Note: the PDK is modified. The flow below ran on ASAP7 with modified .lib files, in which the cells' delays, pin capacitances and power were randomly rescaled. The results are therefore not those of the original ASAP7. The other PDK files (.lef, .gds, wire RC) are unchanged.

<file path="config.mk">
export PLATFORM = asap7
export DESIGN_NAME = clkdiv_select_monitor
export DESIGN_NICKNAME = d
export VERILOG_FILES = /design/src/rtl/clkdiv_select_monitor.sv
export SDC_FILE = /design/constraint.sdc
export NUM_CORES = 1
export LEC_CHECK = 0
export BC_NLDM_LIB_FILES = /design/modified/asap7sc7p5t_AO_RVT_FF_nldm_211120.lib /design/modified/asap7sc7p5t_INVBUF_RVT_FF_nldm_220122.lib /design/modified/asap7sc7p5t_OA_RVT_FF_nldm_211120.lib /design/modified/asap7sc7p5t_SIMPLE_RVT_FF_nldm_211120.lib /design/modified/asap7sc7p5t_SEQ_RVT_FF_nldm_220123.lib
export BUFFER_PORTS_ARGS = -buffer_cell BUFx2_ASAP7_75t_R
export CORE_ASPECT_RATIO = 0.7
export CORE_MARGIN = 2
export CORE_UTILIZATION = 54
export CORNER = BC
export DETAILED_ROUTE_END_ITERATION = 8
export HOLD_SLACK_MARGIN = 8.0
export PLACE_DENSITY_LB_ADDON = 0.08
export SLEW_MARGIN = 20
export SYNTH_ARGS = -nofsm -noshare
export SYNTH_HDL_FRONTEND = slang
export SYNTH_SLANG_ARGS = --single-unit
</file>
<file path="constraint.sdc">
# times in ps, capacitances in fF
create_clock -name clk -period 230 [get_ports clk]
set_input_delay 11.5 -clock clk [delete_from_list [all_inputs] [get_ports clk]]
set_output_delay 11.5 -clock clk [all_outputs]
set_load 0.5 [all_outputs]
</file>
<file path="src/rtl/clkdiv_select_monitor.sv">
// Glitch-free selector over the div2/div4/div6 levels with rise-edge pulses and
// a period monitor that checks each measured period against the selected ratio.
module clkdiv_select_monitor (
  input  logic       clk,
  input  logic       reset,
  input  logic       div2,
  input  logic       div4,
  input  logic       div6,
  input  logic [1:0] sel,
  input  logic       sel_load,
  output logic       div_out,
  output logic       rise_pulse,
  output logic [3:0] period,
  output logic       period_valid,
  output logic       period_err,
  output logic       switching
);

  typedef enum logic [1:0] {RUN, WAIT_OLD, WAIT_NEW} state_t;

  state_t     state_reg, state_next;
  logic [2:0] s_reg, p_reg, rise;
  logic [3:0] s_vec, rise_vec;
  logic [1:0] active_reg, active_next;
  logic [1:0] pending_reg, pending_next;
  logic       armed_reg, armed_next;
  logic [3:0] cnt_reg, cnt_next;
  logic       s_active, s_pending, rise_active;
  logic       div_next, rise_next, pv_next, perr_next;
  logic [3:0] period_next;

  function automatic logic [3:0] expected_period(input logic [1:0] a);
    case (a)
      2'b00:   expected_period = 4'd2;
      2'b01:   expected_period = 4'd4;
      default: expected_period = 4'd6;
    endcase
  endfunction

  generate
    for (genvar gi = 0; gi < 3; gi++) begin : g_rise
      assign rise[gi] = s_reg[gi] & ~p_reg[gi];
    end
  endgenerate

  // Padded to 4 bits so the unused select code 11 indexes a constant 0.
  assign s_vec       = {1'b0, s_reg};
  assign rise_vec    = {1'b0, rise};
  assign s_active    = s_vec[active_reg];
  assign s_pending   = s_vec[pending_reg];
  assign rise_active = rise_vec[active_reg];
  assign switching   = (state_reg != RUN);

  always_comb begin
    state_next   = state_reg;
    active_next  = active_reg;
    pending_next = pending_reg;
    armed_next   = armed_reg;
    cnt_next     = cnt_reg;
    div_next     = 1'b0;
    rise_next    = 1'b0;
    pv_next      = 1'b0;
    perr_next    = 1'b0;
    period_next  = period;
    case (state_reg)
      RUN: begin
        div_next = s_active;
        if (rise_active) begin
          rise_next  = 1'b1;
          cnt_next   = 4'd1;
          armed_next = 1'b1;
          if (armed_reg) begin
            period_next = cnt_reg;
            pv_next     = 1'b1;
            perr_next   = (cnt_reg != expected_period(active_reg));
          end
        end else if (cnt_reg != 4'd15) begin
          cnt_next = cnt_reg + 4'd1;
        end
        // A switch request overrides the arming done by a coincident rise.
        if (sel_load && (sel != 2'b11) && (sel != active_reg)) begin
          pending_next = sel;
          armed_next   = 1'b0;
          state_next   = WAIT_OLD;
        end
      end
      WAIT_OLD: begin
        div_next = s_active;
        if (!s_active) begin
          state_next = WAIT_NEW;
        end
      end
      WAIT_NEW: begin
        if (!s_pending) begin
          active_next = pending_reg;
          state_next  = RUN;
        end
      end
      default: state_next = RUN;
    endcase
  end

  always_ff @(posedge clk) begin
    if (reset) begin
      state_reg    <= RUN;
      s_reg        <= 3'b000;
      p_reg        <= 3'b000;
      active_reg   <= 2'b00;
      pending_reg  <= 2'b00;
      armed_reg    <= 1'b0;
      cnt_reg      <= 4'd0;
      div_out      <= 1'b0;
      rise_pulse   <= 1'b0;
      period       <= 4'd0;
      period_valid <= 1'b0;
      period_err   <= 1'b0;
    end else begin
      state_reg    <= state_next;
      s_reg        <= {div6, div4, div2};
      p_reg        <= s_reg;
      active_reg   <= active_next;
      pending_reg  <= pending_next;
      armed_reg    <= armed_next;
      cnt_reg      <= cnt_next;
      div_out      <= div_next;
      rise_pulse   <= rise_next;
      period       <= period_next;
      period_valid <= pv_next;
      period_err   <= perr_next;
    end
  end

endmodule

</file>
<file path="asap7_excerpts/config.mk">
# From asap7/config.mk (excerpt)
# A value set with ?= is a default, which the design's own settings replace.
export DONT_USE_CELLS          = *x1p*_ASAP7* *xp*_ASAP7*
export DONT_USE_CELLS          += SDF* ICG*
export IO_PLACER_H             ?= M4
export IO_PLACER_V             ?= M5
export MIN_ROUTING_LAYER       ?= M2
export MIN_CLK_ROUTING_LAYER   ?= M4
export MAX_ROUTING_LAYER       ?= M7
</file>
<file path="asap7_excerpts/tech.lef">
# From asap7/lef/asap7_tech_1x_201209.lef (excerpt)
LAYER M2
  TYPE ROUTING ;
  DIRECTION HORIZONTAL ;
  WIDTH 0.018 ;
  PITCH 0.045 0.036 ;
END M2
LAYER M3
  TYPE ROUTING ;
  DIRECTION VERTICAL ;
  PITCH 0.036 ;
  WIDTH 0.018 ;
END M3
LAYER M4
  TYPE ROUTING ;
  DIRECTION HORIZONTAL ;
  PITCH 0.048 ;
  WIDTH 0.024 ;
END M4
LAYER M5
  TYPE ROUTING ;
  DIRECTION VERTICAL ;
  PITCH 0.048 ;
  WIDTH 0.024 ;
END M5
LAYER M6
  TYPE ROUTING ;
  DIRECTION HORIZONTAL ;
  PITCH 0.064 ;
  WIDTH 0.032 ;
END M6
LAYER M7
  TYPE ROUTING ;
  DIRECTION VERTICAL ;
  PITCH 0.064 ;
  WIDTH 0.032 ;
  TYPE ROUTING ;
  DIRECTION VERTICAL ;
END M7
# From asap7/lef/asap7sc7p5t_28_R_1x_220121a.lef (excerpt)
SITE asap7sc7p5t
  CLASS CORE ;
  SIZE 0.054 BY 0.270 ;
END asap7sc7p5t
</file>
<file path="asap7_excerpts/setRC.tcl">
# From asap7/setRC.tcl (excerpt)
# Resistance in kohm and capacitance in fF, per um of wire. Final timing uses extracted values instead.
set_layer_rc -layer M2 -resistance 4.62311E-02 -capacitance 1.84542E-01
set_layer_rc -layer M3 -resistance 3.63251E-02 -capacitance 1.53955E-01
set_layer_rc -layer M4 -resistance 2.03083E-02 -capacitance 1.89434E-01
set_layer_rc -layer M5 -resistance 1.93005E-02 -capacitance 1.71593E-01
set_layer_rc -layer M6 -resistance 1.18619E-02 -capacitance 1.76146E-01
set_layer_rc -layer M7 -resistance 1.25311E-02 -capacitance 1.47030E-01
set_wire_rc -signal -resistance 3.23151E-02 -capacitance 1.73323E-01
set_wire_rc -clock -resistance 5.13971E-02 -capacitance 1.44549E-01
</file>
<file path="asap7_excerpts/modified/cells.lib">
/* modified .lib (not the original values) */
/* Excerpt of the modified library that the flow read. It holds, for a selection of cell families,
   the type with the most instances after synthesis of run 1. Some cells of the worst setup path
   after layout of run 1 are included. Some of that path's arcs have their delay table, with only
   the index points near the path's slews and loads. Of an arc's conditions, only those that set its
   delay on the path are kept. Further tables are examples, with their first few index points only.
   All files have the units and conditions of the first. Everything else is left out. */
/* /design/modified/asap7sc7p5t_AO_RVT_FF_nldm_211120.lib (modified) */
library (asap7sc7p5t_AO_RVT_FF_nldm_211120) {
  delay_model : table_lookup;
  capacitive_load_unit (1,ff);
  leakage_power_unit : "1pW";
  time_unit : "1ps";
  voltage_unit : "1V";
  input_threshold_pct_fall : 50;
  input_threshold_pct_rise : 50;
  nom_voltage : 0.77;
  output_threshold_pct_fall : 50;
  output_threshold_pct_rise : 50;
  slew_lower_threshold_pct_fall : 10;
  slew_lower_threshold_pct_rise : 10;
  slew_upper_threshold_pct_fall : 90;
  slew_upper_threshold_pct_rise : 90;
  lu_table_template (delay_template_7x7_x1) {
    variable_1 : input_net_transition;
    variable_2 : total_output_net_capacitance;
  }
  cell (AO21x1_ASAP7_75t_R) {
    area : 0.08748;
    leakage_power () {
      value : 60.6912;
    }
    pin (Y) {
      direction : output;
      function : "(A1 * A2) + (B)";
      max_capacitance : 46.08;
      timing () {
        related_pin : "A1";
        timing_sense : positive_unate;
        timing_type : combinational;
        cell_rise (delay_template_7x7_x1) {
          index_1 ("5, 10");
          index_2 ("0.72, 1.44");
          values ( \
            "17.3508, 20.5516", \
            "18.5862, 21.7923" \
          );
        }
      }
    }
    pin (A1) {
      direction : input;
      capacitance : 0.75021;
      rise_capacitance : 0.75021;
      fall_capacitance : 0.740032;
    }
    pin (A2) {
      direction : input;
      capacitance : 0.767349;
      rise_capacitance : 0.767349;
      fall_capacitance : 0.767141;
    }
    pin (B) {
      direction : input;
      capacitance : 0.7677;
      rise_capacitance : 0.75845;
      fall_capacitance : 0.7677;
    }
  }
}
/* /design/modified/asap7sc7p5t_INVBUF_RVT_FF_nldm_220122.lib (modified) */
library (asap7sc7p5t_INVBUF_RVT_FF_nldm_211120) {
  lu_table_template (delay_template_7x7_x1) {
    variable_1 : input_net_transition;
    variable_2 : total_output_net_capacitance;
  }
  cell (BUFx6f_ASAP7_75t_R) {
    area : 0.1458;
    leakage_power () {
      value : 273.977;
    }
    pin (Y) {
      direction : output;
      function : "A";
      max_capacitance : 184.32;
      timing () {
        related_pin : "A";
        timing_sense : positive_unate;
        timing_type : combinational;
        cell_rise (delay_template_7x7_x1) {
          index_1 ("5, 10");
          index_2 ("2.88, 5.76, 11.52");
          values ( \
            "12.2976, 14.1661, 17.3974", \
            "14.0307, 15.8898, 19.093" \
          );
        }
      }
    }
    pin (A) {
      direction : input;
      capacitance : 1.63979;
      rise_capacitance : 1.63979;
      fall_capacitance : 1.63543;
    }
  }
  cell (INVx1_ASAP7_75t_R) {
    area : 0.04374;
    leakage_power () {
      value : 20.8744;
    }
    pin (Y) {
      direction : output;
      function : "!A";
      max_capacitance : 46.08;
      timing () {
        related_pin : "A";
        timing_sense : negative_unate;
        timing_type : combinational;
        cell_rise (delay_template_7x7_x1) {
          index_1 ("5, 10");
          index_2 ("0.72, 1.44");
          values ( \
            "4.27289, 5.8976", \
            "5.48885, 7.2811" \
          );
        }
      }
    }
    pin (A) {
      direction : input;
      capacitance : 0.806785;
      rise_capacitance : 0.80674;
      fall_capacitance : 0.806785;
    }
  }
}
/* /design/modified/asap7sc7p5t_OA_RVT_FF_nldm_211120.lib (modified) */
library (asap7sc7p5t_OA_RVT_FF_nldm_211120) {
  lu_table_template (delay_template_7x7_x1) {
    variable_1 : input_net_transition;
    variable_2 : total_output_net_capacitance;
  }
  power_lut_template (power_template_7x7_x1) {
    variable_1 : input_transition_time;
    variable_2 : total_output_net_capacitance;
  }
  cell (OA211x2_ASAP7_75t_R) {
    area : 0.11664;
    leakage_power () {
      value : 106.574;
    }
    pin (Y) {
      direction : output;
      function : "(A1 * B * C) + (A2 * B * C)";
      max_capacitance : 92.16;
      timing () {
        related_pin : "B";
        timing_sense : positive_unate;
        timing_type : combinational;
        when : "(A1 * A2 * C)";
        cell_fall (delay_template_7x7_x1) {
          index_1 ("5, 10, 20");
          index_2 ("1.44, 2.88");
          values ( \
            "38.1006, 42.3902", \
            "40.4602, 44.7448", \
            "45.1205, 49.4112" \
          );
        }
      }
      timing () {
        related_pin : "B";
        timing_sense : positive_unate;
        timing_type : combinational;
        when : "(A1 * !A2 * C)";
        cell_rise (delay_template_7x7_x1) {
          index_1 ("10, 20, 40");
          index_2 ("1.44, 2.88");
          values ( \
            "31.297, 35.5775", \
            "34.4783, 38.7595", \
            "39.4559, 43.7737" \
          );
        }
      }
      internal_power () {
        related_pin : "C";
        when : "(!A1 * A2 * B)";
        rise_power (power_template_7x7_x1) {
          index_1 ("5, 10, 20");
          index_2 ("1.44, 2.88");
          values ( \
            "0.253965, 0.260604", \
            "0.251609, 0.258024", \
            "0.248686, 0.254105" \
          );
        }
      }
    }
    pin (A1) {
      direction : input;
      capacitance : 0.681869;
      rise_capacitance : 0.676165;
      fall_capacitance : 0.681869;
    }
    pin (A2) {
      direction : input;
      capacitance : 0.718728;
      rise_capacitance : 0.718284;
      fall_capacitance : 0.718728;
    }
    pin (B) {
      direction : input;
      capacitance : 0.550641;
      rise_capacitance : 0.550641;
      fall_capacitance : 0.542167;
    }
    pin (C) {
      direction : input;
      capacitance : 0.563549;
      rise_capacitance : 0.563549;
      fall_capacitance : 0.553319;
    }
  }
}
/* /design/modified/asap7sc7p5t_SIMPLE_RVT_FF_nldm_211120.lib (modified) */
library (asap7sc7p5t_SIMPLE_RVT_FF_nldm_250407) {
  lu_table_template (delay_template_7x7) {
    variable_1 : input_net_transition;
    variable_2 : total_output_net_capacitance;
  }
  power_lut_template (power_template_7x7) {
    variable_1 : input_transition_time;
    variable_2 : total_output_net_capacitance;
  }
  cell (AND2x2_ASAP7_75t_R) {
    area : 0.08748;
    cell_leakage_power : 65.8004;
    leakage_power () {
      value : 65.8004;
    }
    pin (Y) {
      direction : output;
      function : "(A * B)";
      max_capacitance : 92.16;
      timing () {
        related_pin : "A";
        timing_sense : positive_unate;
        timing_type : combinational;
        cell_rise (delay_template_7x7) {
          index_1 ("5, 10");
          index_2 ("1.44, 2.88");
          values ( \
            "14.22, 16.6549", \
            "15.1692, 17.6017" \
          );
        }
      }
    }
    pin (A) {
      direction : input;
      capacitance : 0.548561;
      rise_capacitance : 0.548561;
      fall_capacitance : 0.537609;
    }
    pin (B) {
      direction : input;
      capacitance : 0.559701;
      rise_capacitance : 0.558855;
      fall_capacitance : 0.559701;
    }
  }
  cell (NAND2x1_ASAP7_75t_R) {
    area : 0.08748;
    cell_leakage_power : 66.4507;
    leakage_power () {
      value : 66.4507;
    }
    pin (Y) {
      direction : output;
      function : "(!A) + (!B)";
      max_capacitance : 46.08;
      timing () {
        related_pin : "A";
        timing_sense : negative_unate;
        timing_type : combinational;
        cell_fall (delay_template_7x7) {
          index_1 ("10, 20, 40, 80");
          index_2 ("0.72, 1.44, 2.88");
          values ( \
            "5.74351, 7.20894, 9.82608", \
            "6.71558, 8.40597, 11.3932", \
            "7.8709, 10.0243, 13.6244", \
            "8.75864, 11.6743, 16.4433" \
          );
        }
      }
      timing () {
        related_pin : "B";
        timing_sense : negative_unate;
        timing_type : combinational;
        cell_rise (delay_template_7x7) {
          index_1 ("10, 20, 40, 80");
          index_2 ("0.72, 1.44");
          values ( \
            "6.86741, 8.72642", \
            "8.84066, 11.2992", \
            "11.7301, 14.9512", \
            "16.0596, 20.3009" \
          );
        }
      }
      internal_power () {
        related_pin : "B";
        rise_power (power_template_7x7) {
          index_1 ("5, 10, 20");
          index_2 ("0.72, 1.44, 2.88");
          values ( \
            "0.510214, 0.557829, 0.601396", \
            "0.465346, 0.506656, 0.554707", \
            "0.449483, 0.474197, 0.507352" \
          );
        }
      }
    }
    pin (A) {
      direction : input;
      capacitance : 1.13293;
      rise_capacitance : 1.13293;
      fall_capacitance : 1.09758;
    }
    pin (B) {
      direction : input;
      capacitance : 1.13458;
      rise_capacitance : 1.13289;
      fall_capacitance : 1.13458;
    }
  }
  cell (NOR2x1_ASAP7_75t_R) {
    area : 0.08748;
    cell_leakage_power : 25.6888;
    leakage_power () {
      value : 25.6888;
    }
    pin (Y) {
      direction : output;
      function : "(!A * !B)";
      max_capacitance : 46.08;
      timing () {
        related_pin : "A";
        timing_sense : negative_unate;
        timing_type : combinational;
        cell_rise (delay_template_7x7) {
          index_1 ("5, 10");
          index_2 ("0.72, 1.44, 2.88");
          values ( \
            "7.61952, 9.74092, 13.8901", \
            "8.98815, 11.1773, 15.3472" \
          );
        }
      }
    }
    pin (A) {
      direction : input;
      capacitance : 1.06765;
      rise_capacitance : 1.0317;
      fall_capacitance : 1.06765;
    }
    pin (B) {
      direction : input;
      capacitance : 1.08211;
      rise_capacitance : 1.08211;
      fall_capacitance : 1.08019;
    }
  }
  cell (OR3x1_ASAP7_75t_R) {
    area : 0.08748;
    cell_leakage_power : 64.0699;
    leakage_power () {
      value : 64.0699;
    }
    pin (Y) {
      direction : output;
      function : "(A) + (B) + (C)";
      max_capacitance : 46.08;
    }
    pin (A) {
      direction : input;
      capacitance : 0.849804;
      rise_capacitance : 0.849804;
      fall_capacitance : 0.848207;
    }
    pin (B) {
      direction : input;
      capacitance : 0.797143;
      rise_capacitance : 0.781898;
      fall_capacitance : 0.797143;
    }
    pin (C) {
      direction : input;
      capacitance : 0.840148;
      rise_capacitance : 0.823112;
      fall_capacitance : 0.840148;
    }
  }
  cell (OR4x1_ASAP7_75t_R) {
    area : 0.10206;
    pin (Y) {
      direction : output;
      function : "(A) + (B) + (C) + (D)";
      max_capacitance : 46.08;
      timing () {
        related_pin : "C";
        timing_sense : positive_unate;
        timing_type : combinational;
        cell_fall (delay_template_7x7) {
          index_1 ("10, 20");
          index_2 ("2.88, 5.76");
          values ( \
            "44.5327, 55.0692", \
            "46.8784, 57.4186" \
          );
        }
      }
    }
    pin (A) {
      direction : input;
      capacitance : 0.854009;
      rise_capacitance : 0.854009;
      fall_capacitance : 0.851994;
    }
    pin (B) {
      direction : input;
      capacitance : 0.797739;
      rise_capacitance : 0.782787;
      fall_capacitance : 0.797739;
    }
    pin (C) {
      direction : input;
      capacitance : 0.796034;
      rise_capacitance : 0.779566;
      fall_capacitance : 0.796034;
    }
    pin (D) {
      direction : input;
      capacitance : 0.819576;
      rise_capacitance : 0.801671;
      fall_capacitance : 0.819576;
    }
  }
}
/* /design/modified/asap7sc7p5t_SEQ_RVT_FF_nldm_220123.lib (modified) */
library (asap7sc7p5t_SEQ_RVT_FF_nldm_220123) {
  lu_table_template (delay_template_7x7) {
    variable_1 : input_net_transition;
    variable_2 : total_output_net_capacitance;
  }
  power_lut_template (passive_power_template_7x1) {
    variable_1 : input_transition_time;
  }
  cell (DFFHQNx1_ASAP7_75t_R) {
    area : 0.2916;
    leakage_power () {
      value : 162.754;
    }
    pin (QN) {
      direction : output;
      function : "IQN";
      max_capacitance : 46.08;
    }
    pin (CLK) {
      direction : input;
      capacitance : 0.668173;
      rise_capacitance : 0.662335;
      fall_capacitance : 0.668173;
      internal_power () {
        when : "(!D * !QN)";
        fall_power (passive_power_template_7x1) {
          index_1 ("5, 10, 20");
          values ( \
            "1.1898, 1.18019, 1.17165" \
          );
        }
      }
    }
    pin (D) {
      direction : input;
      capacitance : 0.795328;
      rise_capacitance : 0.795328;
      fall_capacitance : 0.792648;
    }
    ff (IQN,IQNN) {
      clocked_on : "CLK";
      next_state : "!D";
    }
  }
  cell (DFFHQNx2_ASAP7_75t_R) {
    area : 0.30618;
    pin (QN) {
      direction : output;
      function : "IQN";
      max_capacitance : 92.16;
      timing () {
        related_pin : "CLK";
        timing_sense : non_unate;
        timing_type : rising_edge;
        cell_rise (delay_template_7x7) {
          index_1 ("40, 80");
          index_2 ("1.44, 2.88, 5.76");
          values ( \
            "61.467, 66.4836, 74.4643", \
            "67.7622, 72.77, 80.7554" \
          );
        }
      }
    }
    pin (CLK) {
      direction : input;
      capacitance : 0.668108;
      rise_capacitance : 0.662291;
      fall_capacitance : 0.668108;
    }
    pin (D) {
      direction : input;
      capacitance : 0.795588;
      rise_capacitance : 0.795588;
      fall_capacitance : 0.792873;
    }
    ff (IQN,IQNN) {
      clocked_on : "CLK";
      next_state : "!D";
    }
  }
}
</file>
Results with the modified .lib:
# After elaboration in Yosys (flattened, before gate mapping)

Index checks and enable logic that the tools add are counted.

$add $sub $neg: 1
Magnitude comparators: 2
Equality and inequality tests: 10
Mux-type cells: 20
Bitwise gates (word level): 11
Reduce and logical (&&, ||, !) cells: 18

Operators with widths:

| kind                  | number |
|---|---|
| $mux W4               | 5 |
| $ne A2 B2 Y1 const B  | 4 |
| $not A1 Y1            | 8 |
| $reduce_and A2 Y1     | 4 |
| $mux W1               | 7 |
| $bmux W1 S2           | 3 |
| $lt A2 B3 Y1 const B  | 2 |
| $mux W2               | 3 |
| $pmux W2 S3           | 1 |
| $pmux W3 S2           | 1 |
| $reduce_and A3 Y1     | 2 |
| $reduce_bool A2 Y1    | 3 |
| $reduce_or A2 Y1      | 3 |
| $add A4 B1 Y4 const B | 1 |
| $eq A2 B1 Y1 const B  | 2 |
| $logic_not A2 Y1      | 2 |
| $ne A4 B4 Y1          | 1 |
| $ne A4 B4 Y1 const B  | 1 |
| $reduce_or A4 Y1      | 1 |
| $and A1 B1 Y1         | 3 |
| $reduce_or A3 Y1      | 1 |
| $eq A2 B2 Y1 const B  | 1 |
| $logic_and A1 B1 Y1   | 2 |
| $ne A2 B2 Y1          | 1 |

Register bits after elaboration: 25
Bits of input ports: 8
Output and inout port bits: 9

# Depth between registers and ports, before layout

Gate-level depths: netlist of run 1.

Word-level depth: 7
Mapped depth: 6

# Least setup slack after synthesis of run 1

Ideal clock, no wire load.

Path type: register to register
Start: register active_reg[1]
End: register cnt_reg[0]
Setup time: 15.4 ps
Arrival: 200.9 ps
Data required time: 214.6 ps
Setup slack: 13.7 ps
Cell stages (with the launch flop): 7
Buffers on the path: 1
Period minus slack after synthesis: 216.3 ps
Path through: DFFHQNx1 > BUFx6f > INVx3 > AND4x2 > OR3x2 > OR4x1 > OA211x2

Cells in the longest elaborated chain, start to end: 4

Ends and longest elaborated chain:

| item                                | RTL line | source |
|---|---|---|
| start: declaration                  | 24       | `logic [1:0] active_reg, active_next;` |
| start signal: assignment            | 121      | `active_reg <= active_next;` |
| $bmux W1 S2 *                       | 51       | `assign rise_active = rise_vec[active_reg];` |
| $mux W1 (implied by the code) *     | 51       |  |
| $reduce_bool A2 Y1 (no source line) | n/a      |  |
| $reduce_and A2 Y1 (no source line)  | n/a      |  |
| end signal: assignment              | 124      | `cnt_reg <= cnt_next;` |
| end: declaration                    | 27       | `logic [3:0] cnt_reg, cnt_next;` |

Mark *: on every way between the ends. The rest lies on a longest branch, timed or not. The select of a mux whose other input is x is not followed.
A chain may end at the register's enable or synchronous reset.

# Final worst setup path of run 1

Start: register s_reg[0]
End: register active_reg[0]

Cells in the longest elaborated chain, start to end: 4

Ends and longest elaborated chain:

| item                               | RTL line | source |
|---|---|---|
| start: declaration                 | 22       | `logic [2:0] s_reg, p_reg, rise;` |
| start signal: assignment           | 119      | `s_reg <= {div6, div4, div2};` |
| $bmux W1 S2                        | 50       | `assign s_pending = s_vec[pending_reg];` |
| $mux W1 (implied by the code)      | 50       |  |
| $not A1 Y1 (no source line)        | n/a      |  |
| $reduce_and A2 Y1 (no source line) | n/a      |  |

No other way between the ends. The select of a mux whose other input is x is not followed.

# Use of the excerpt's cells after synthesis of run 1

Cells by type:

| library cell     | number | area (um^2) |
|---|---|---|
| DFFHQNx1         | 25     | 7.290 |
| INVx1            | 21     | 0.919 |
| NAND2x1          | 15     | 1.312 |
| OA211x2          | 11     | 1.283 |
| AND2x2           | 5      | 0.437 |
| AO21x1           | 5      | 0.437 |
| NOR2x1           | 5      | 0.437 |
| OR3x1            | 5      | 0.437 |
| BUFx6f           | 2      | 0.292 |
| OR4x1            | 2      | 0.204 |
| other types (14) | 29     | 3.193 |
| total            | 125    | 16.242 |

# Slew, load and delay along the final worst setup path of run 1

Loads are pin plus wire capacitance. Wire resistance can move a delay away from a plain table lookup.

Path type: register to register
Clock arrival at the launching flip-flop: 44.3 ps

Arcs:

| library cell | pins      | transitions  | wire delay to the input (ps) | input transition (ps) | fanout | load (fF) | cell delay (ps) | arrival at the output (ps) |
|---|---|---|---|---|---|---|---|---|
| DFFHQNx2     | CLK -> QN | rise -> rise | 0.0                          | 40.7                  | 4      | 4.30      | 70.4            | 114.7 |
| NAND2x1      | A -> Y    | rise -> fall | 0.4                          | 32.8                  | 1      | 0.74      | 7.5             | 122.6 |
| OA211x2      | B -> Y    | fall -> fall | 0.1                          | 11.3                  | 2      | 1.81      | 42.1            | 164.8 |
| OR4x1        | C -> Y    | fall -> fall | 0.1                          | 18.2                  | 4      | 4.11      | 50.8            | 215.7 |
| NAND2x1      | B -> Y    | fall -> rise | 0.4                          | 37.0                  | 1      | 0.62      | 10.8            | 226.9 |
| OA211x2      | B -> Y    | rise -> rise | 0.1                          | 11.7                  | 1      | 0.83      | 30.0            | 257.0 |

Arrival: 257.0 ps
Data required time: 262.2 ps
Setup slack: 5.1 ps

Results with the modified .lib:
==> impl_metrics.ini, run 1 <==
[critical_path]
path_max_fanout = 4
crit_path_start_kind = flop
crit_arrival_ps = 257
cp.required_ps = 262
endpoint_kind = flop
critPathKind = flop to flop

[timing]
maxSlewHeadroom = 0.769
fmax_mhz = 4450
grt_setup_unrepaired = false
worstMarginPinSlew_ps = 74.0
final_hold_viol_count = 0
period_needed_ps = 225
whs_ps = 9.37
finalClockSkew_ps = 4.08
finalMaxSlewViolations = 0
fin_crit_sh = 0.978
finalSetupViolCount = 0
tns_ps = 0

[detailed_routing]
drt_iter0_markers = 7
dr.pass1.iters = 3
viasPerCell = 5.53
via_count = 1067
wl_um = 272
ant_nets = 0
avgRoutedWirePerCell_um = 1.41
drc = 0

[logic_synthesis]
synth.most_common_cell = DFFHQNx1
ys_seq_elements = 25
netlist.area_leader.share = 0.449
synth_top_flop_cell = DFFHQNx1
synth_commonest_cells = 25 x DFFHQNx1, 21 x INVx1, 15 x NAND2x1
synth-async-reset-ratio = 0
synth_area_leaders = DFFHQNx1 45%, NAND2x1 8.1%, OA211x2 7.9%, INVx1 5.7%, OA21x2 3.8%
synth_fp_nets = 133
ys_types = 24
synthCells = 125
yosysSeqAreaShare = 0.449
synth_top_area_cell = DFFHQNx1
synth_area_um2 = 16.2
syn_area_per_cell_um2 = 0.130
yosysWarningCount = 1

[place]
gp_congestion = 0.513
hpwl_um = 215
io_buffer_count = 16
dp.cells = 176

[clock_network]
cts_tree = built
cts_root_buffer = BUFx2
clkSinkCount = 25
insertion_delay_ps = 45
htreeDepth = 1
clock_path_buffers = 2
clkSlewWorstSetupHoldPaths_ps = 41
cts_buffers = 3
cts_setup_buffers = 0

[power_and_ir_drop]
p_leak_nw = 12.6
p_int_mw = 0.373
switchingPower_mw = 0.102
sw_frac_of_total = 0.215
power_density_mw_per_mm2 = 23900
power_mw = 0.474
clock_power_share = 0.208
p_comb_frac = 0.175
p_seq_frac = 0.617
ir_worst_vdd_mv = 5.16

[run]
cap_violations = 0

[floorplan]
dieArea_um2 = 90.7
io_pins = 17
die_y_um = 8.59
start_util = 0.580
fp-row-count = 16
die_w_um = 10.6
core_area_um2 = 28.0

[layout]
nets = 170
drive_gt1_frac = 0.466
fillers = 138
stdcell_count = 193
antenna_cells = 0
area_growth_pct = 22.4

[global_route]
grt_overflow = 0
grt.total_usage = 0.0378
first_global_vias = 965
grt_pass1_wl_um = 448
grt_max_degree = 19

[hold_path]
worstHoldPathType = primary input to flop

[status]
status = complete, no violations
## metrics by stage
step                 util  cell area [um2]  worst slack [ps]
finish              0.710             19.9              5.13
global placement    0.666             18.6              10.4
global route        0.710             19.9             0.313
detailed placement  0.666             18.6              9.31
CTS                 0.710             19.9              4.48
floorplan               -             16.2              13.7
## logic make-up after synthesis
logic type	Yosys count	synth area share
compound gates	27	0.195
flops	25	0.449
buf+inv	27	0.0925
simple gates	46	0.264
## placed cells by master, fill, tap and decap left out
cell type	synthesis	layout
OA211x2	11	11
AND4x1	1	1
AND3x1	4	4
AOI221x1	1	1
AND2x4	2	2
OA31x2	1	1
BUFx3	0	5
AND2x2	5	5
DFFHQNx2	0	1
OAI21x1	1	1
DFFHQNx1	25	24
AOI21x1	1	1
AO21x1	5	5
NOR2x1	5	5
OR3x2	1	1
OA21x2	6	6
BUFx2	2	32
INVx3	2	3
AND4x2	3	3
OR3x1	5	5
AOI211x1	1	1
NAND2x1	15	15
BUFx6f	2	2
OR2x2	3	3
OR4x1	2	2
INVx1	21	21
## routing by layer
layer	GRT usage	vias up	wire length, um
M1	-	483	-
M2	0.0912	526	130
M3	0.0638	50	108
M4	0.0228	8	27
M5	0.00720	0	5
M6	0	0	0
M7	0	-	0
## power by group through the flow
stage | combinational (mW) | sequential [mW] | clock (mW)
6_report | 0.0831 | 0.293 | 0.0988
5_1_grt | 0.0860 | 0.294 | 0.106
3_3_place_gp | 0.0747 | 0.302 | 0
3_5_place_dp | 0.0753 | 0.302 | 0
2_1_floorplan | 0.0548 | 0.304 | 0
4_1_cts | 0.0832 | 0.293 | 0.101
## area by class of cell
class | count | area, um2 | share of cell area
clock buffer | 3 | 0.219 | 0.0110
clock inverter | 1 | 0.0729 | 0.00367
inverter | 23 | 1.06 | 0.0535
multi-input combinational | 73 | 7.45 | 0.375
sequential | 25 | 7.30 | 0.367
tap | 32 | 0.933 | 0.0469
timing repair buffer | 36 | 2.84 | 0.143
## worst paths after layout
check	start	to	slack (ps)	depth (start not counted)
worst min-delay path	div2	s_reg[0]	9	5
worst max register to register	s_reg[0]	active_reg[0]	5	5
worst max-delay path	s_reg[0]	active_reg[0]	5	5
worst min register to register	s_reg[1]	p_reg[1]	53	1
## critical path, stage by stage (launching register included)
cell	delay, ps
DFFHQNx2	70
NAND2x1	8
OA211x2	42
OR4x1	51
NAND2x1	11
OA211x2	30
## what timing repair did
action,CTS,global route
resized for setup,0,1
hold endpoints to repair,9,0
endpoints found under the setup margin,0,2
hold buffers,13,0
Power figures use the tool's default switching activity.
==> run 2, diff against run 1 <==
- CELL_PAD_IN_SITES_DETAIL_PLACEMENT: default -> 1
- CELL_PAD_IN_SITES_GLOBAL_PLACEMENT: default -> 2
- CORE_UTILIZATION: 54 -> 37
Results with the modified .lib:
==> run 2 against run 1 <==
Worst hold slack improved by 0.82 ps. Cell count up 6.2%. Core utilization fell by 20 points. Wire length increased by 17%. Clock power rose by 0.9%. Via count rose by 8.0%. Combinational power rose by 6.9%. Critical path type unchanged. Sequential share of layout area decreased by 1.1 points. First-iteration DRC count is 86% higher. Fmax decreased by 0.43%.
==> impl_metrics.ini, run 2 (synthesis gave the netlist of run 1 again) <==
[status]
status = complete, no violations

[clock_network]
clock_path_buffers = 2
clkSinkCount = 25
clkSlewWorstSetupHoldPaths_ps = 42
cts_buffers = 3
cts_root_buffer = BUFx2
cts_tree = built
htreeDepth = 1
insertion_delay_ps = 45

[global_route]
grt.total_usage = 0.0374
grt_pass1_wl_um = 538
grt_overflow = 0
grt_max_degree = 19
first_global_vias = 1142

[layout]
seq_area_um2 = 7.32
area_growth_pct = 26.4
final_cell_mix = 33 x BUFx2, 23 x DFFHQNx1, 21 x INVx1
fillers = 285
drive_gt1_frac = 0.491
nets = 176
antenna_cells = 0
final_cell_area_um2 = 20.5
final_common_cell = BUFx2
stdcell_count = 205
multi_input_area_um2 = 7.45
final_core_util = 0.511

[detailed_routing]
ant_nets = 0
wl_m3_um = 134
drt-m2-wl_um = 146
drc = 0
via_count = 1152
viasPerCell = 5.62
wl_um = 319
avgRoutedWirePerCell_um = 1.56
dr.pass1.iters = 3
drt_iter0_markers = 13
m4_length_um = 32

[critical_path]
crit_path_start_kind = flop
critPathKind = flop to flop
cp.required_ps = 261
endpoint_kind = flop
crit_arrival_ps = 257
path_max_fanout = 8

[power_and_ir_drop]
ir_worst_vdd_mv = 5.36
power_density_mw_per_mm2 = 23400
p_leak_nw = 13.2

[timing]
fin_crit_sh = 0.982
whs_ps = 10.2
period_needed_ps = 226
finalSetupViolCount = 0
finalClockSkew_ps = 4.72
maxSlewHeadroom = 0.770
worstMarginPinSlew_ps = 73.7
grt_setup_unrepaired = false
finalMaxSlewViolations = 0
final_hold_viol_count = 0
fin_ws_ps = 4.16
fmax_mhz = 4430

[floorplan]
fp-row-count = 19
core_area_um2 = 40.2
die_y_um = 9.54
start_util = 0.404
io_pins = 17
dieArea_um2 = 114
die_w_um = 11.9

[place]
dp.cells = 184
io_buffer_count = 16
hpwl_um = 247
gp_congestion = 0.519
place_area_um2 = 18.9
dp_slack_ps = -0.487

[run]
cap_violations = 0

[hold_path]
worstHoldPathType = primary input to flop
## run 2: worst paths after layout
path	from	end	slack (ps)	depth (start not counted)
worst max-delay path	active_reg[0]	state_reg[1]	4	4
worst min-delay path	div4	s_reg[1]	10	5
worst max register to register	active_reg[0]	state_reg[1]	4	4
worst min register to register	s_reg[2]	p_reg[2]	53	1
## run 2: critical path, stage by stage (launching register included)
cell and delay [ps]:
DFFHQNx2 79, OA211x2 55, OA21x2 31, OR3x1 33
AOI21x1 14
## run 2: final cells by class
| cell class | count | share of cell area |
|---|---|---|
| repair buffers | 42 | 0.161 |
| clock buffers | 3 | 0.0107 |
| clock inverters | 1 | 0.00355 |
| well taps | 38 | 0.0540 |
| inverters | 23 | 0.0518 |
| multi-input cells | 73 | 0.363 |
| flip-flops and latches | 25 | 0.357 |
## run 2: per-stage QoR
step / TNS (ps) / total power [mW]
3_3_place_gp: 0 / 0.379
3_5_place_dp: -0.970 / 0.380
6_report: 0 / 0.481
5_1_grt: 0 / 0.491
2_1_floorplan: 0 / 0.358
4_1_cts: 0 / 0.481
## run 2: what timing repair did
item | CTS | global route
hold buffers | 14 | 0
setup buffers | 0 | 3
hold endpoints to repair | 9 | 0
pin swaps | 0 | 4
endpoints found under the setup margin | 4 | 5
resized for setup | 2 | 0
## run 2: where the power goes
group | total, mW | internal (mW) | leakage, nW | switching, mW
combinational | 0.0888 | 0.0545 | 8.53 | 0.0343
clock | 0.0997 | 0.0366 | 0.168 | 0.0631
sequential | 0.292 | 0.286 | 4.49 | 0.00655
total | 0.481 | 0.377 | 13.2 | 0.104
## run 2: metal layers
| layer | global-route usage | part of all wire | vias to the layer above |
|---|---|---|---|
| M7 | 0 | 0 | - |
| M6 | 0 | 0 | 0 |
| M5 | 0.00595 | 0.016 | 0 |
| M4 | 0.0215 | 0.10 | 9 |
| M3 | 0.0688 | 0.42 | 45 |
| M2 | 0.0860 | 0.46 | 603 |
| M1 | - | - | 495 |
==> run 3, diff against run 2 <==
- BUFFER_PORTS_ARGS: -buffer_cell BUFx2_ASAP7_75t_R -> -buffer_cell BUFx4_ASAP7_75t_R
Results with the modified .lib:
==> run 3 against run 2 <==
Register-to-register slack barely moved. First-iteration DRC count grew to 2.8 times the previous value. Via count is 0.78% lower. Flip-flop and latch count unchanged. Critical path type unchanged. Critical endpoint is now active_reg[0]. Highest routed layer unchanged.
==> impl_metrics.ini, run 3 (synthesis gave the netlist of run 1 again) <==
[layout]
area_growth_pct = 27.3
final_cell_mix = 23 x DFFHQNx1, 21 x INVx1, 16 x BUFx4
final_cell_area_um2 = 20.7
drive_gt1_frac = 0.479
antenna_cells = 0
multi_input_area_um2 = 7.45
seq_area_um2 = 7.32
nets = 172
final_common_cell = DFFHQNx1
final_core_util = 0.515
fillers = 288

[critical_path]
crit_start = s_reg[0]
crit_path_start_kind = flop
path_max_fanout = 4
cp.required_ps = 263
timing.rr.end = active_reg[0]
endpoint_kind = flop
crit_arrival_ps = 258
critical_path.max_stage_delay_ps = 71
r2r_cells = 5
path_cells = NAND2x1 -> OA211x2 -> OR4x1 -> NAND2x1 -> OA211x2
crit-reg2reg-launch = s_reg[0]
worst_path_max_delay_cell = DFFHQNx2
critPathKind = flop to flop
r2r_slack_ps = 5

[hold_path]
holdCritStartpoint = div2
holdPathStages = 5
hold_path_end = s_reg[0]
worstHoldPathType = primary input to flop

[timing]
fmax_mhz = 4440
maxSlewHeadroom = 0.766
worstMarginPinSlew_ps = 74.9
grt_setup_unrepaired = true
finalSetupViolCount = 0
final_hold_viol_count = 0
fin_crit_sh = 0.980
finalMaxSlewViolations = 0
period_needed_ps = 225
finalClockSkew_ps = 5.24

[clock_network]
clkSlewWorstSetupHoldPaths_ps = 43
cts_tree = built
clkSinkCount = 25
insertion_delay_ps = 46
cts_buffers = 3
clock_path_buffers = 2
htreeDepth = 1
cts_root_buffer = BUFx2

[place]
hpwl_um = 249
io_buffer_count = 16
place_area_um2 = 19.4
gp_congestion = 0.512

[global_route]
grt_max_degree = 19
grt.total_usage = 0.0360
first_global_vias = 1126
grt_overflow = 0
grt_pass1_wl_um = 514

[floorplan]
io_pins = 17
die_y_um = 9.54
die_w_um = 11.9
core_area_um2 = 40.2
start_util = 0.404
fp-row-count = 19
dieArea_um2 = 114

[detailed_routing]
drc = 0
viasPerCell = 5.69
avgRoutedWirePerCell_um = 1.53
ant_nets = 0
dr.pass1.iters = 2
wl_um = 308
drt_iter0_markers = 36
via_count = 1143

[run]
cap_violations = 0

[power_and_ir_drop]
p_leak_nw = 13.5
power_density_mw_per_mm2 = 23400
ir_worst_vdd_mv = 4.74

[status]
status = complete, no violations
run 3: changes by cell type in the layout (fill, tap and decap cells not counted):
cell   change
BUFx3      -2
BUFx4     +16
BUFx2     -18
run 3: worst max path at each step:
stage	end	slack (ps)	cells after the start
3_3_place_gp	period_err	1	5
3_5_place_dp	period_err	-2	5
5_1_grt	active_reg[1]	-0.8	5
2_1_floorplan	cnt_reg[0]	14	6
6_report	active_reg[0]	5	5
4_1_cts	active_reg[1]	1	5
run 3: worst max-delay path: cells and delay by family, from the launching register on:
| kind | cells | cell delay, ps |
|---|---|---|
| compound gates | 2 | 73 |
| flops | 1 | 71 |
| simple gates | 3 | 67 |
run 3: per-stage QoR:
stage	cells	TNS (ps)	power, mW	setup WS, ps	hold WS, ps
2_1_floorplan	125	0	0.358	13.7	11.0
3_3_place_gp	184	0	0.385	1.33	30.0
3_5_place_dp	184	-6.01	0.386	-2.02	30.2
4_1_cts	200	0	0.485	1.05	8.39
5_1_grt	201	-1.33	0.494	-0.781	13.7
6_report	201	0	0.484	4.52	13.8
run 3: repair_timing:
| item | in CTS | in global routing |
|---|---|---|
| pin swaps | 0 | 1 |
| setup buffers | 1 | 0 |
| gates resized for setup | 1 | 1 |
| hold endpoints to repair | 9 | 1 |
| endpoints found under the setup margin | 5 | 2 |
| hold buffers | 11 | 1 |
run 3: area by class of cell:
class,count,share of cell area
repair buffers,38,0.166
clock inverters,1,0.00353
multi-input cells,73,0.360
clock buffers,3,0.0106
flip-flops and latches,25,0.354
inverters,23,0.0515
well taps,38,0.0536
run 3: power breakdown:
part | leakage [nW] | total, mW | switching [mW] | internal, mW
clock | 0.168 | 0.0996 | 0.0631 | 0.0366
sequential | 4.49 | 0.292 | 0.00646 | 0.286
combinational | 8.80 | 0.0917 | 0.0339 | 0.0578
run 3: routing by layer:
| layer | GRT usage | wire length, um | vias up |
|---|---|---|---|
| M7 | 0 | 0 | - |
| M6 | 0 | 0 | 0 |
| M5 | 0.00632 | 6 | 0 |
| M4 | 0.0208 | 31 | 10 |
| M3 | 0.0638 | 125 | 45 |
| M2 | 0.0850 | 145 | 601 |
| M1 | - | - | 487 |
